<file path="src/rtl/mem_ctrl_pkg.sv">
// Shared types, default widths and helpers for the SRAM/DDR transfer controller.
package mem_ctrl_pkg;

  typedef enum logic [2:0] {
    IDLE = 3'd0,
    REQ  = 3'd1,
    DATA = 3'd2,
    NEXT = 3'd3,
    DONE = 3'd4
  } xfer_state_e;

  localparam int DEF_NUM_CLIENTS = 16;
  localparam int DEF_DDR_AW      = 32;
  localparam int DEF_SRAM_AW     = 19;
  localparam int DEF_BURST_LEN   = 16;
  localparam int DEF_LEN_W       = 12;

  function automatic int unsigned min_len(input int unsigned a, input int unsigned b);
    return (a < b) ? a : b;
  endfunction

endpackage

</file>
<file path="src/rtl/mem_client_arb.sv">
// Rotating-priority arbiter: first requester found searching upward from start, with wrap.
module mem_client_arb #(
  parameter int N = 16
) (
  input  logic [N-1:0]         req,
  input  logic [$clog2(N)-1:0] start,
  input  logic                 en,
  output logic [N-1:0]         gnt,
  output logic [$clog2(N)-1:0] idx,
  output logic                 any
);

  logic [$clog2(N)-1:0] j;

  always_comb begin
    gnt = '0;
    idx = '0;
    any = 1'b0;
    j   = '0;
    // N is a power of two, so the index add wraps for free.
    for (int i = 0; i < N; i++) begin
      j = start + ($clog2(N))'(i);
      if (en && !any && req[j]) begin
        gnt[j] = 1'b1;
        idx    = j;
        any    = 1'b1;
      end
    end
  end

endmodule

</file>
<file path="src/rtl/mem_xfer_ctrl.sv">
// DDR<->SRAM burst transfer sequencer plus arbitrated single-word SRAM reads for clients.
// Handshakes: ddr_req is held with stable ddr_we/ddr_addr/ddr_burst_len until ddr_ack is
// seen high on a clock edge; afterwards each cycle with ddr_beat high moves exactly one beat.
module mem_xfer_ctrl
  import mem_ctrl_pkg::*;
#(
  parameter int NUM_CLIENTS = DEF_NUM_CLIENTS,
  parameter int DDR_AW      = DEF_DDR_AW,
  parameter int SRAM_AW     = DEF_SRAM_AW,
  parameter int BURST_LEN   = DEF_BURST_LEN,
  parameter int LEN_W       = DEF_LEN_W
) (
  input  logic                                   clk,
  input  logic                                   rst_n,
  input  logic                                   cfg_start,
  input  logic                                   cfg_dir,
  input  logic [DDR_AW-1:0]                      cfg_ddr_addr,
  input  logic [SRAM_AW-1:0]                     cfg_sram_addr,
  input  logic [LEN_W-1:0]                       cfg_len,
  output logic                                   cfg_busy,
  output logic                                   cfg_done,
  output logic                                   ddr_req,
  output logic                                   ddr_we,
  output logic [DDR_AW-1:0]                      ddr_addr,
  output logic [$clog2(BURST_LEN):0]             ddr_burst_len,
  input  logic                                   ddr_ack,
  input  logic                                   ddr_beat,
  output logic                                   ddr_last,
  output logic [$clog2(BURST_LEN):0]             last_valid,
  output logic                                   sram_en,
  output logic                                   sram_we,
  output logic [SRAM_AW-1:0]                     sram_addr,
  input  logic                                   prio_mode,
  input  logic [$clog2(NUM_CLIENTS)-1:0]         prio_client,
  input  logic [NUM_CLIENTS-1:0]                 client_req,
  input  logic [NUM_CLIENTS-1:0][SRAM_AW-1:0]    client_addr,
  output logic [NUM_CLIENTS-1:0]                 client_gnt,
  output logic [NUM_CLIENTS-1:0]                 client_rvalid,
  output xfer_state_e                            dbg_state
);

  localparam int BW  = $clog2(BURST_LEN);
  localparam int BLW = BW + 1;
  localparam int CW  = $clog2(NUM_CLIENTS);

  xfer_state_e       state;
  logic [DDR_AW-1:0]  cur_ddr;
  logic [SRAM_AW-1:0] cur_sram;
  logic [LEN_W-1:0]   remaining;
  logic [BLW-1:0]     beat_cnt;
  logic [DDR_AW-1:0]  next_ddr;
  logic [BW-1:0]      lv_mod;
  logic               beat_act;

  logic [CW-1:0]          rr_ptr;
  logic [CW-1:0]          arb_start;
  logic [NUM_CLIENTS-1:0] arb_gnt;
  logic [CW-1:0]          arb_idx;
  logic                   arb_any;

  assign beat_act  = (state == DATA) && ddr_beat;
  assign next_ddr  = cur_ddr + DDR_AW'(ddr_burst_len);
  assign lv_mod    = cfg_len[BW-1:0];
  assign dbg_state = state;

  always_ff @(posedge clk or negedge rst_n) begin
    if (!rst_n) begin
      state         <= IDLE;
      cur_ddr       <= '0;
      cur_sram      <= '0;
      remaining     <= '0;
      beat_cnt      <= '0;
      cfg_busy      <= 1'b0;
      cfg_done      <= 1'b0;
      ddr_req       <= 1'b0;
      ddr_we        <= 1'b0;
      ddr_addr      <= '0;
      ddr_burst_len <= '0;
      last_valid    <= '0;
    end else begin
      cfg_done <= 1'b0;
      case (state)
        IDLE: begin
          if (cfg_start) begin
            cur_ddr    <= cfg_ddr_addr;
            cur_sram   <= cfg_sram_addr;
            remaining  <= cfg_len;
            ddr_we     <= cfg_dir;
            cfg_busy   <= 1'b1;
            last_valid <= (lv_mod == '0) ? BLW'(BURST_LEN) : BLW'(lv_mod);
            if (cfg_len == '0) begin
              state <= DONE;
            end else begin
              state         <= REQ;
              ddr_req       <= 1'b1;
              ddr_addr      <= cfg_ddr_addr;
              ddr_burst_len <= BLW'(min_len(BURST_LEN, 32'(cfg_len)));
            end
          end
        end
        REQ: begin
          if (ddr_ack) begin
            ddr_req  <= 1'b0;
            beat_cnt <= '0;
            state    <= DATA;
          end
        end
        DATA: begin
          if (ddr_beat) begin
            cur_sram  <= cur_sram + SRAM_AW'(1);
            remaining <= remaining - LEN_W'(1);
            beat_cnt  <= beat_cnt + BLW'(1);
            if (beat_cnt + BLW'(1) == ddr_burst_len) state <= NEXT;
          end
        end
        NEXT: begin
          cur_ddr <= next_ddr;
          if (remaining != '0) begin
            state         <= REQ;
            ddr_req       <= 1'b1;
            ddr_addr      <= next_ddr;
            ddr_burst_len <= BLW'(min_len(BURST_LEN, 32'(remaining)));
          end else begin
            state <= DONE;
          end
        end
        DONE: begin
          cfg_done <= 1'b1;
          cfg_busy <= 1'b0;
          state    <= IDLE;
        end
        default: state <= IDLE;
      endcase
    end
  end

  // A DDR beat owns the SRAM port; clients only compete for the idle cycles.
  assign arb_start = prio_mode ? rr_ptr : prio_client;

  mem_client_arb #(.N(NUM_CLIENTS)) u_arb (
    .req   (client_req),
    .start (arb_start),
    .en    (!beat_act),
    .gnt   (arb_gnt),
    .idx   (arb_idx),
    .any   (arb_any)
  );

  assign client_gnt = arb_gnt;
  assign ddr_last   = beat_act && (remaining == LEN_W'(1));

  always_comb begin
    sram_en   = 1'b0;
    sram_we   = 1'b0;
    sram_addr = '0;
    if (beat_act) begin
      sram_en   = 1'b1;
      sram_we   = !ddr_we;
      sram_addr = cur_sram;
    end else if (arb_any) begin
      sram_en   = 1'b1;
      sram_addr = client_addr[arb_idx];
    end
  end

  always_ff @(posedge clk or negedge rst_n) begin
    if (!rst_n) begin
      rr_ptr        <= '0;
      client_rvalid <= '0;
    end else begin
      client_rvalid <= arb_gnt;
      if (prio_mode && arb_any) rr_ptr <= arb_idx + CW'(1);
    end
  end

endmodule

</file>
<file path="config.mk">
export PLATFORM = ihp-sg13g2
export DESIGN_NAME = mem_xfer_ctrl
export DESIGN_NICKNAME = d
export VERILOG_FILES = /design/src/rtl/mem_ctrl_pkg.sv /design/src/rtl/mem_client_arb.sv /design/src/rtl/mem_xfer_ctrl.sv
export SDC_FILE = /design/constraint.sdc
export NUM_CORES = 1
export LEC_CHECK = 0
export BUFFER_PORTS_ARGS = -buffer_cell sg13g2_buf_2
export CORE_MARGIN = 20
export CORE_UTILIZATION = 48
export CTS_CLUSTER_SIZE = 5
export DETAILED_ROUTE_END_ITERATION = 8
export PLACE_DENSITY = 0.73
export SLEW_MARGIN = 20
export SYNTH_ARGS = -nofsm -noshare
export SYNTH_HDL_FRONTEND = slang
export SYNTH_SLANG_ARGS = --single-unit
</file>
<file path="constraint.sdc">
create_clock -name clk -period 5.6 [get_ports clk]
set_clock_uncertainty 0.15 [all_clocks]
set_input_delay 0.56 -clock clk [delete_from_list [all_inputs] [get_ports clk]]
set_output_delay 0.56 -clock clk [all_outputs]
set_load 0.01 [all_outputs]
</file>
* After elaboration in Yosys (flattened, before gate mapping)
Index checks and enable logic that the tools add are counted.
** Word-level totals
- Memory bits (writable) :: 0
- ROM bits :: 0
- Latch bits :: 0
- Memories kept :: 0
- Bits of input ports :: 394
- Flip-flop bits (word level) :: 137
- Word-level logic and storage cells :: 337
** Operators by class
- Muxes and demuxes :: 157
- Shift operators :: 0
- Reductions and logical operators :: 84
- Bitwise logic cells :: 15
- Magnitude comparators :: 35
- Divide/modulo/power cells :: 0
- Equal/unequal tests :: 12
- $mul :: 0
- $add $sub $neg :: 20
** Operator list (number)
- $mux 16 :: 16
- $or 16x16->16 :: 15
- $mux 32 :: 4
- $pmux 32 s2 :: 2
- $mux 19 :: 5
- $lt 4x5->1 const B :: 17
- $bmux 19 s4 :: 1
- $mux 4 :: 17
- $bmux 1 s4 :: 16
- $demux 1 s4 :: 16
- $ge 4x1->1 const B :: 16
- $mux 1 :: 57
- $logic_and 1x1->1 :: 50
- $mux 5 :: 8
- $pmux 19 s2 :: 1
- $add 32x5->32 :: 1
- $add 4x4->4 const B :: 8
- $lt 5x12->1 const A :: 2
- $mux 12 :: 2
- $pmux 12 s2 :: 1
- $pmux 5 s2 :: 2
- $add 19x1->19 const B :: 1
- $mux 3 :: 6
- $logic_not 1->1 :: 17
- 25 further kinds :: 42

* Logic depth before layout (Yosys ltp)
Gate-level depths: netlist of the first run.
- Depth after elaboration :: 69
- Gate-level depth with buffers :: 24
- Gate-level depth less buffers :: 13

* By module
Synthesis of the first run repeated with hierarchy kept, for this count alone.
** Unflattened totals
- Cell total of the unflattened synthesis :: 1829
- Area, all modules :: 27020.4 µm²
** By module, submodules not included
- mem_xfer_ctrl :: area an instance 19239.9 µm², cells an instance 1131, instances 1
- mem_client_arb :: area an instance 7780.5 µm², cells an instance 698, instances 1

* Worst setup path before layout of the first run
Ideal clock, no wire load.
- Path type :: in2out
- Start point :: input port prio_mode
- End point :: output port sram_addr[16]
- Cell stages on the path :: 23
- Setup slack :: 1.831 ns
- Arrival time :: 3.059 ns
- Path through :: buf_8 -> nand3b_1 -> buf_4 -> a22oi_1 -> buf_4 -> xnor2_1 -> mux4_1 -> buf_8 -> a21o_1 -> buf_2 -> and2_1 -> buf_2 -> a221oi_1 -> buf_2 -> and2_1 -> a22oi_1 -> buf_8 -> a21o_2 -> buf_8 -> buf_16 -> o21ai_1 -> or4_1 -> nand3_1
** On the way
- Cells in the longest elaborated chain, start to end :: 69
** RTL lines
- start, declared :: RTL line mem_xfer_ctrl.sv:33 : input logic prio_mode,
- $mux 4 * :: RTL line mem_xfer_ctrl.sv:138 : assign arb_start = prio_mode ? rr_ptr : prio_client;
- parallel branches: the longest is 66 deep, another holds $add 4x1->4
- $mux 19 * :: RTL line mem_xfer_ctrl.sv:160 : end else if (arb_any) begin
- $mux 19 * :: RTL line mem_xfer_ctrl.sv:156 : if (beat_act) begin
- end, declared :: RTL line mem_xfer_ctrl.sv:32 : output logic [SRAM_AW-1:0] sram_addr,
Every way passes the cells marked *. The select of a mux whose other input is x is not followed.

* Worst setup path in the final report of the first run
- Start point :: input port prio_mode
- End point :: output port sram_addr[5]
Same word-level chain as after synthesis.

==> results of run 1 <==
cells in the final DEF, fill, tap and decap left out, types with 34 or more instances in the layout:
cell type        Yosys  routed
sg13g2_a22oi_1     133     133
sg13g2_buf_2        38     503
sg13g2_nand3_1     101     101
sg13g2_nor2_1      143     143
sg13g2_nand4_1      54      54
sg13g2_a21oi_1     121     121
sg13g2_inv_1       136     145
sg13g2_mux4_1       51      51
sg13g2_buf_1       179     217
sg13g2_nor2b_1      39      39
sg13g2_mux2_1      134     134
sg13g2_o21ai_1     237     237
sg13g2_a21o_1       38      38
sg13g2_nand2_1     156     156
sg13g2_dfrbpq_1    137     137
sg13g2_and2_1       34      34
cell families after synthesis:
kind of cell           share of synthesized area [%]
AO/OA/AOI/OAI                                   20.6
XOR/XNOR                                        1.95
multiplexers                                    16.0
flip-flops                                      24.4
AND/OR/NAND/NOR                                 22.8
buffers and inverters                           14.3
per-layer routing:
layer   vias to the layer above  part of all wire (%)  global-route usage, %
Metal1                     8362                     -                      -
Metal2                     8435                    46                   33.6
Metal3                     1112                    45                   23.5
Metal4                       52                   8.3                   1.06
Metal5                        -                  0.42                0.00887
critical path: cells and delay by family:
kind / cells / cell delay [ns]
AND/OR/NAND/NOR: 6 / 1.11
XOR/XNOR: 1 / 0.38
multiplexers: 3 / 0.84
AO/OA/AOI/OAI: 3 / 0.85
buffers and inverters: 5 / 0.89
through the flow:
| step | power, mW | cells | util [%] |
|---|---|---|---|
| 2_1_floorplan | 6.30 | 2051 | - |
| 3_3_place_gp | 7.16 | 2480 | 54.5 |
| 3_5_place_dp | 7.27 | 2481 | 54.5 |
| 4_1_cts | 8.51 | 2539 | 57.3 |
| 5_1_grt | 9.06 | 2542 | 57.3 |
| 6_report | 8.62 | 2542 | 57.3 |
worst max path at each step:
stage	startpoint	to
4_1_cts	prio_mode	sram_addr[3]
5_1_grt	prio_mode	sram_addr[5]
6_report	prio_mode	sram_addr[5]
3_5_place_dp	prio_mode	sram_addr[3]
2_1_floorplan	prio_mode	sram_addr[16]
3_3_place_gp	prio_mode	sram_addr[17]
final cells by class:
| type | instances | area share (%) |
|---|---|---|
| Clock buffer | 49 | 4.69 |
| Clock inverter | 9 | 0.153 |
| Inverter | 137 | 2.33 |
| Multi-Input combinational cell | 1484 | 52.5 |
| Sequential cell | 137 | 20.9 |
| Timing Repair Buffer | 726 | 19.4 |
power breakdown:
group	internal [mW]	switching (mW)
logic	2.41	2.82
registers	1.93	0.234
clock network	0.851	0.368
flip-flops by register name (all words and copies together), names as in the netlist:
name and cells:
ddr_req 1, cur_sram 19, ddr_addr 32, remaining 12, beat_cnt 5, dbg_state 3, cur_ddr 32, rr_ptr 4
ddr_burst_len 5, client_rvalid 16, cfg_busy 1, cfg_done 1, last_valid 5, ddr_we 1
==> impl_metrics.tcl, run 1 <==
set metrics [dict create \
    run_status "finished with violations" \
    cts_tree "built" \
    timing.critical_path.from_type "input pin" \
    min_delay_worst_endpoint "ddr_addr[8]" \
    dpl_worst_slack_ns 0.240 \
    netlist.area_leader.share_pct 24.4 \
    grt_start_max_net_pins 17 \
    most_frequent_cells_after_synthesis "sg13g2_o21ai_1, sg13g2_buf_1, sg13g2_nand2_1" \
    critical_path_required_ns 4.89 \
    synthCells 2051 \
    cp.arrival_ns 4.64 \
    place.port_buffers 496 \
    avgViaCountPerCell 7.07 \
    number_of_iterations_in_the_first_detailed_routing_pass 5 \
    metal3WireLength_um 40300 \
    metal2Wirelength_um 40900 \
    area_growth_syn_to_layout_pct 16.7 \
    cts_inserted_buffers 49 \
    numClockSinks 137 \
    maxCapViolCount 0 \
    setup_slack_ns 0.245 \
    yosys-top-cells-area "sg13g2_dfrbpq_1, sg13g2_mux2_1, sg13g2_o21ai_1" \
    post-cts-setup-buffers 0 \
    setup.reg_to_reg.worst_slack_ns 1.77 \
    diodes 0 \
    grt_usage_pct 14.3 \
    hold_path_class "reg -> reg" \
    drv_fanout 1 \
    final_min_period_over_clock_period_pct 95.6 \
    synth_net_count 2445 \
    synth_sequential_area_ratio_pct 24.4 \
    num_tapcells 0 \
    critical-path-top-cell-by-count "sg13g2_buf_1" \
    dominantRegCellSynth "sg13g2_dfrbpq_1" \
    floorplan.die.height_um 279 \
    fin_hold_ws_ns 0.133 \
    ctsLongestPathBuffers 3 \
    placementRows 62 \
    timing.slew.headroom_pct 73.8 \
    timing_max_transition_violations_final 0 \
    core_region_area_mm2 0.0560 \
    final_layout_size_suffix_gt1_share_pct 22.7 \
    synth.distinct_cells 40 \
    dp_hpwl_um 75100 \
    hold_wc_startpoint "ddr_addr[8]" \
    cts.repair.resized 0 \
    multi_input_comb_area_mm2 0.0169 \
    filler_cell_count 3134 \
    reg2regPathDepth 16 \
    synth.largest_area_cell "sg13g2_dfrbpq_1" \
    critical_path.slowest_cell "sg13g2_a22oi_1" \
    synth_area_per_cell_um2 13.4 \
    timing.hold.worst_path_depth 2 \
    route.detailed.wl_per_inst_um 35.0 \
    worst_path_largest_cell_delay_ns 0.41 \
    place.gp.congestion 0.754 \
    initial_drc_count 1535 \
    worst_pin_slew_ns 0.657 \
    detail-route-antenna-nets 0 \
    critical_path.reg2reg.endpoint "rr_ptr[1]" \
    tns_ns 0 \
    powerDensity_mw_per_mm2 269 \
    timing.rr.start "rr_ptr[0]" \
    final-hold-violation-count 0 \
    drt_wl_total_um 88900 \
    postCtsHoldBufs 0 \
    final.min_clock_period_ns 5.35 \
    pin_count 497 \
    path_class "in -> out" \
    cts.htree.levels 5 \
    max_clock_freq_mhz 187 \
    violations_in_the_final_reports "max-fanout violations" \
    critical_path.cell_chain "buf_2, buf_1, buf_1, nand3_1, a22oi_1, xnor2_1, mux4_1, nor4_2, and4_1, a221oi_1, and2_2, a22oi_1, buf_1, mux4_1, mux2_1, nand2_1, nand3_1, buf_2" \
    worst_skew_pair.late_latency_ns 0.38 \
    via_count 17961 \
    yosysMostFrequentCell "sg13g2_o21ai_1" \
    grt_pass1_vias 17228 \
    number_of_antenna_violations_at_the_first_check_in_global_routing 0 \
    fp.dieW_um 279 \
    die_area_mm2 0.0781 \
    final-setup-viol-count 0 \
    worst_vdd_ir_uv 9890 \
    first_pass_grt_wire_length_um 128000 \
    grt_overflow 0 \
    metal4WireLength_um 7340 \
    place_area_mm2 0.0305 \
    worstPathMaxFanout 8 \
    cts_root_buf "sg13g2_buf_8" \
    setup.worst_path.end_class "primary output" \
    ys_warn_count 1 \
    leakage_nw 1690 \
    drcViolationCount 0 \
    sequential_cell_area_mm2 0.00671 \
    post_synth_instance_area_mm2 0.0275 \
    fin_area_mm2 0.0321 \
    nets 2929 \
    yosys_register_bits 137 \
    initial_core_util_pct 49.1 \
    clk_pin_slew_worst_paths_ns 0.02 \
    setup_repair_after_global_routing_missed_its_margin "no" \
]
No activity file was read; power rests on OpenSTA's default activity.
==> run 2, diff against run 1 <==
- CORE_ASPECT_RATIO: not set -> 0.8
- MAX_ROUTING_LAYER: not set -> Metal4
==> run 2 against run 1 <==
Against the previous run: routed wire length decreased by 3.0%; cell area decreased by 0.37%; sequential cell count unchanged; highest routed layer is now Metal4; combinational power decreased by 0.8%; sequential power about the same; global-route usage increased by 4.8 points; utilization increased by 0.24 points; register-to-register slack got worse by 0.14 ns; the run still ends with max-fanout violations unresolved.
==> impl_metrics.tcl, run 2 (synthesis gave the netlist of run 1 again) <==
set metrics [dict create \
    num_tapcells 0 \
    clk_pin_slew_worst_paths_ns 0.02 \
    timing.critical_path.buf_inv 7 \
    grt_overflow 0 \
    grt_pass1_vias 17390 \
    worst_path_largest_cell_delay_ns 0.41 \
    die_area_mm2 0.0782 \
    numClockSinks 137 \
    final_layout_size_suffix_gt1_share_pct 22.6 \
    first_pass_grt_wire_length_um 126000 \
    final_common_cell "sg13g2_buf_2" \
    initial_drc_count 1476 \
    area_growth_syn_to_layout_pct 16.3 \
    ctsLongestPathBuffers 3 \
    hold_path_class "reg -> reg" \
    dp_hpwl_um 72400 \
    cts.repair.resized 0 \
    worstPathMaxFanout 8 \
    final-hold-violation-count 0 \
    maxCapViolCount 0 \
    via_count 17550 \
    critical_path.cell_chain "buf_2, buf_1, mux2_1, buf_1, buf_1, buf_1, a21o_1, a21oi_1, a22oi_1, nand3_1, nor3_1, a221oi_1, and2_1, a22oi_1, buf_1, mux4_1, mux2_1, nand2_1, nand3_1, buf_2" \
    diodes 0 \
    tns_ns 0 \
    cts_root_buf "sg13g2_buf_8" \
    placementRows 55 \
    cts_inserted_buffers 49 \
    final.min_clock_period_ns 5.32 \
    run_status "finished with violations" \
    setup_repair_after_global_routing_missed_its_margin "no" \
    pin_count 497 \
    drv_fanout 1 \
    place.port_buffers 496 \
    worst_skew_pair.late_latency_ns 0.38 \
    timing.slew.headroom_pct 69.2 \
    post-cts-setup-buffers 0 \
    cts.htree.levels 5 \
    max_clock_freq_mhz 188 \
    floorplan.die.height_um 254 \
    final_cells 2532 \
    route.detailed.wl_per_inst_um 34.1 \
    grt_usage_pct 19.0 \
    number_of_iterations_in_the_first_detailed_routing_pass 5 \
    fp.dieW_um 308 \
    drt_wl_total_um 86300 \
    cp.arrival_ns 4.61 \
    reg.largest.list "cur_ddr x32, ddr_addr x32, cur_sram x19" \
    critPathTopFamily "buffers and inverters" \
    avgViaCountPerCell 6.93 \
    core_region_area_mm2 0.0556 \
    critical_path.slowest_cell "sg13g2_nor3_1" \
    timing_max_transition_violations_final 0 \
    initial_core_util_pct 49.5 \
    final_min_period_over_clock_period_pct 94.9 \
    number_of_antenna_violations_at_the_first_check_in_global_routing 0 \
    setup.reg_to_reg.worst_slack_ns 1.63 \
    place.gp.congestion 0.850 \
    fin_area_mm2 0.0320 \
    report.power.total_mw 8.59 \
    path_class "in -> out" \
    nets 2919 \
    place_area_mm2 0.0304 \
    critical_path_required_ns 4.89 \
    postCtsHoldBufs 0 \
    leakage_nw 1670 \
    setup.worst_path.end_class "primary output" \
    worst_pin_slew_ns 0.772 \
    drcViolationCount 0 \
    grt_start_max_net_pins 17 \
    worst_vdd_ir_uv 5440 \
    critical-path-top-cell-by-count "sg13g2_buf_1" \
    timing.critical_path.from_type "input pin" \
    powerDensity_mw_per_mm2 268 \
    violations_in_the_final_reports "max-fanout violations" \
    final-setup-viol-count 0 \
    most-common-layout-cells "sg13g2_buf_2, sg13g2_o21ai_1, sg13g2_buf_1" \
    post-place-cells 2474 \
    cts_tree "built" \
    detail-route-antenna-nets 0 \
]
==> run 2: worst min-delay path, delay by kind of cell (launching register included) <==
| kind | cells | cell delay, ns |
|---|---|---|
| and+or+nand+nor | 1 | 0.04 |
| DFF | 1 | 0.17 |
| AOI/OAI and AO/OA | 1 | 0.04 |
==> run 2: final timing paths <==
kind | startpoint | end | cells after the start
worst max register to register | rr_ptr[2] | rr_ptr[3] | 17
min in group asynchronous | rst_n | ddr_addr[21] | 1
max in group asynchronous | rst_n | remaining[8] | 7
worst max-delay path | prio_mode | sram_addr[7] | 20
worst min-delay path | ddr_addr[13] | ddr_addr[13] | 2
worst min register to register | ddr_addr[13] | ddr_addr[13] | 2
==> run 2: metal layers <==
metal   share of wire, %  routed length, um  GRT usage, %
Metal2                45              38600          30.9
Metal4               6.5               5640         0.825
Metal3                49              42000          24.1
Metal5                 0                  0             -
==> run 2: stage by stage <==
stage	worst slack [ns]	hold WS (ns)	utilization, %
after global placement	0.646	0.121	54.8
final	0.285	0.130	57.5
after global routing	0.0840	0.156	57.5
after floorplan	1.83	0.118	-
after CTS	0.458	0.133	57.5
after detailed placement	0.467	0.125	54.8
==> run 2: layout make-up <==
class                      instances  area (um2)
timing repair buffer             716        6110
fill                            3118       23600
multi-input combinational       1484       16900
clock inverter                     9        49.0
clock buffer                      49        1500
sequential                       137        6710
inverter                         137         748
==> run 2: report_power, final <==
part	internal, mW	switching, mW	total (mW)
clock	0.851	0.371	1.22
sequential	1.93	0.236	2.17
combinational	2.36	2.83	5.20
==> run 3, diff against run 2 <==
- PLACE_DENSITY: 0.73 -> 0.74
- SYNTH_HIERARCHICAL: not set -> 1
==> run 3 against run 2 <==
Against the previous run: the run still ends with max-fanout violations unresolved; power is 3.3% higher; via count is 1.6% higher; sequential power hardly changed; utilization is 1.4 points higher; synthesized cell count is 11% lower; sequential cell count stayed put; setup slack better by 0.091 ns; final cell count is 5.3% lower; global-route usage is 1.6 points higher; hold slack better by 0.0057 ns; critical path type unchanged; largest cell class unchanged.
==> impl_metrics.tcl, run 3 <==
set metrics [dict create \
    run_status "finished with violations" \
    violations_in_the_final_reports "max-fanout violations" \
    filler_cell_count 2971 \
    cts_root_buf "sg13g2_buf_8" \
    worst_pin_slew_ns 0.633 \
    timing.rr.start "rr_ptr[2]" \
    area_growth_syn_to_layout_pct 20.1 \
    critical_path.endpoint "sram_addr[4]" \
    setup.reg_to_reg.worst_slack_ns 1.86 \
    max_clock_freq_mhz 191 \
    critical_path_required_ns 4.89 \
    grt_start_max_net_pins 17 \
    worstPathMaxFanout 8 \
    postCtsHoldBufs 0 \
    fin_hold_ws_ns 0.136 \
    post-place-cells 2340 \
    critical_path.reg2reg.endpoint "rr_ptr[3]" \
    powerDensity_mw_per_mm2 273 \
    timing.critical_path.from_type "input pin" \
    detail-route-antenna-nets 0 \
    fin_area_mm2 0.0324 \
    yosys_register_bits 137 \
    initial_core_util_pct 49.1 \
    final_layout_size_suffix_gt1_share_pct 24.6 \
    worst_setup_startpoint "prio_mode" \
    diodes 0 \
    yosys-top-cells-area "sg13g2_dfrbpq_1, sg13g2_mux4_1, sg13g2_a22oi_1" \
    hold_path_class "reg -> reg" \
    drcViolationCount 0 \
    dpl_worst_slack_ns 0.534 \
    metal2Wirelength_um 42900 \
    via_count 17839 \
    ctsLongestPathBuffers 3 \
    post_synth_instance_area_mm2 0.0270 \
    grt_pass1_vias 17929 \
    netlist.area_leader.share_pct 24.8 \
    dp_hpwl_um 77000 \
    final.min_clock_period_ns 5.22 \
    tns_ns 0 \
    metal3WireLength_um 43600 \
    setup_slack_ns 0.376 \
    post-cts-setup-buffers 0 \
    floorplan.die.height_um 252 \
    maxCapViolCount 0 \
    cts_tree "built" \
    yosysMostFrequentCell "sg13g2_nand2_1" \
    fp.dieW_um 305 \
    reg.largest.list "cur_ddr x32, ddr_addr x32, cur_sram x19" \
    setup.worst_path.end_class "primary output" \
    most-common-layout-cells "sg13g2_buf_2, sg13g2_buf_1, sg13g2_nand2_1" \
    avgViaCountPerCell 7.44 \
    place.gp.congestion 0.814 \
    leakage_nw 1630 \
    cp.arrival_ns 4.51 \
    cts_inserted_buffers 49 \
    number_of_iterations_in_the_first_detailed_routing_pass 5 \
    synthCells 1829 \
    synth.distinct_cells 41 \
    final-hold-violation-count 0 \
    pin_count 497 \
    synth.largest_area_cell "sg13g2_dfrbpq_1" \
    first_pass_grt_wire_length_um 136000 \
    timing.hold.worst_path_depth 2 \
    final-setup-viol-count 0 \
    metal4WireLength_um 6070 \
    core_region_area_mm2 0.0551 \
    path_class "in -> out" \
    final_common_cell "sg13g2_buf_2" \
    route.detailed.wl_per_inst_um 38.6 \
    dominantRegCellSynth "sg13g2_dfrbpq_1" \
    timing.slew.headroom_pct 74.7 \
    most_frequent_cells_after_synthesis "sg13g2_nand2_1, sg13g2_dfrbpq_1, sg13g2_a22oi_1" \
    cts.repair.resized 0 \
    initial_drc_count 1434 \
    number_of_antenna_violations_at_the_first_check_in_global_routing 0 \
    setup_repair_after_global_routing_missed_its_margin "no" \
    final_cells 2398 \
    ys_warn_count 4 \
    place_area_mm2 0.0309 \
    nets 2785 \
    worst_skew_pair.late_latency_ns 0.37 \
    reg2regPathDepth 16 \
    numClockSinks 137 \
    num_tapcells 0 \
    placementRows 55 \
    grt_usage_pct 20.7 \
    cts.htree.levels 5 \
    synth_area_per_cell_um2 14.8 \
    worst_vdd_ir_uv 6450 \
    timing_max_transition_violations_final 0 \
    die_area_mm2 0.0770 \
    synth_sequential_area_ratio_pct 24.8 \
    drv_fanout 1 \
    synth_net_count 2223 \
    place.port_buffers 496 \
    drt_wl_total_um 92500 \
    final_min_period_over_clock_period_pct 93.3 \
    clk_pin_slew_worst_paths_ns 0.02 \
    grt_overflow 0 \
]
run 3: changes by cell type after synthesis, sizes merged, moves of 43 or more:
cell,delta
inv,-60
o21ai,-104
mux4,+62
mux2,-54
a21oi,-43
buf,-64
run 3: routing by layer:
| layer | track usage (%) | part of all wire [%] |
|---|---|---|
| Metal2 | 35.0 | 46 |
| Metal3 | 25.5 | 47 |
| Metal4 | 0.143 | 6.6 |
| Metal5 | - | 0 |
run 3: logic make-up (layout without fill, tap and decap cells):
group	after synthesis	in the layout	synth area share (%)
flops	137	137	24.8
xor+xnor	19	19	1.02
buf+inv	306	875	10.8
mux	194	194	21.4
compound gates	411	411	15.8
simple gates	762	762	26.1
run 3: per-stage QoR:
step                      total power [mW]  utilization, %
after CTS                             8.75            58.9
after floorplan                       6.12               -
final                                 8.87            58.9
after detailed placement              7.49            56.1
after global placement                7.39            56.1
after global routing                  9.25            58.9
run 3: power by group:
part	total (mW)	switching, mW	internal (mW)
Sequential	2.17	0.246	1.92
Combinational	5.47	2.80	2.67
Clock	1.23	0.375	0.851
run 3: worst min-delay path by stage:
stage / from / slack (ns) / to
floorplan: rr_ptr[0] / 0.11 / rr_ptr[0]
global placement: ddr_addr[8] / 0.12 / ddr_addr[8]
detailed placement: ddr_addr[8] / 0.13 / ddr_addr[8]
CTS: ddr_addr[8] / 0.13 / ddr_addr[8]
global route: ddr_addr[8] / 0.15 / ddr_addr[8]
finish: ddr_addr[8] / 0.14 / ddr_addr[8]
run 3: worst max-delay path, stage by stage:
cell,delay [ns]
sg13g2_buf_2,0.09
sg13g2_mux2_1,0.25
sg13g2_buf_1,0.21
sg13g2_buf_1,0.23
sg13g2_nand2_1,0.13
sg13g2_buf_1,0.18
sg13g2_nor2_1,0.09
sg13g2_nor4_1,0.07
sg13g2_a22oi_1,0.15
sg13g2_nand4_1,0.24
sg13g2_or2_1,0.22
sg13g2_nor4_2,0.34
sg13g2_nor4_1,0.12
sg13g2_a22oi_1,0.11
sg13g2_and3_1,0.29
sg13g2_buf_1,0.24
sg13g2_buf_1,0.28
sg13g2_mux4_1,0.26
sg13g2_mux4_1,0.22
sg13g2_a22oi_1,0.09
sg13g2_inv_1,0.05
sg13g2_buf_2,0.09
run 3: cell type report:
cell class              instances  area, um2  area share (%)
clock buffers                  49       1500            4.64
clock inverters                 9       49.0           0.151
inverters                      77        428            1.32
multi-input cells            1386      17400            53.6
flip-flops and latches        137       6710            20.7
repair buffers                740       6360            19.6
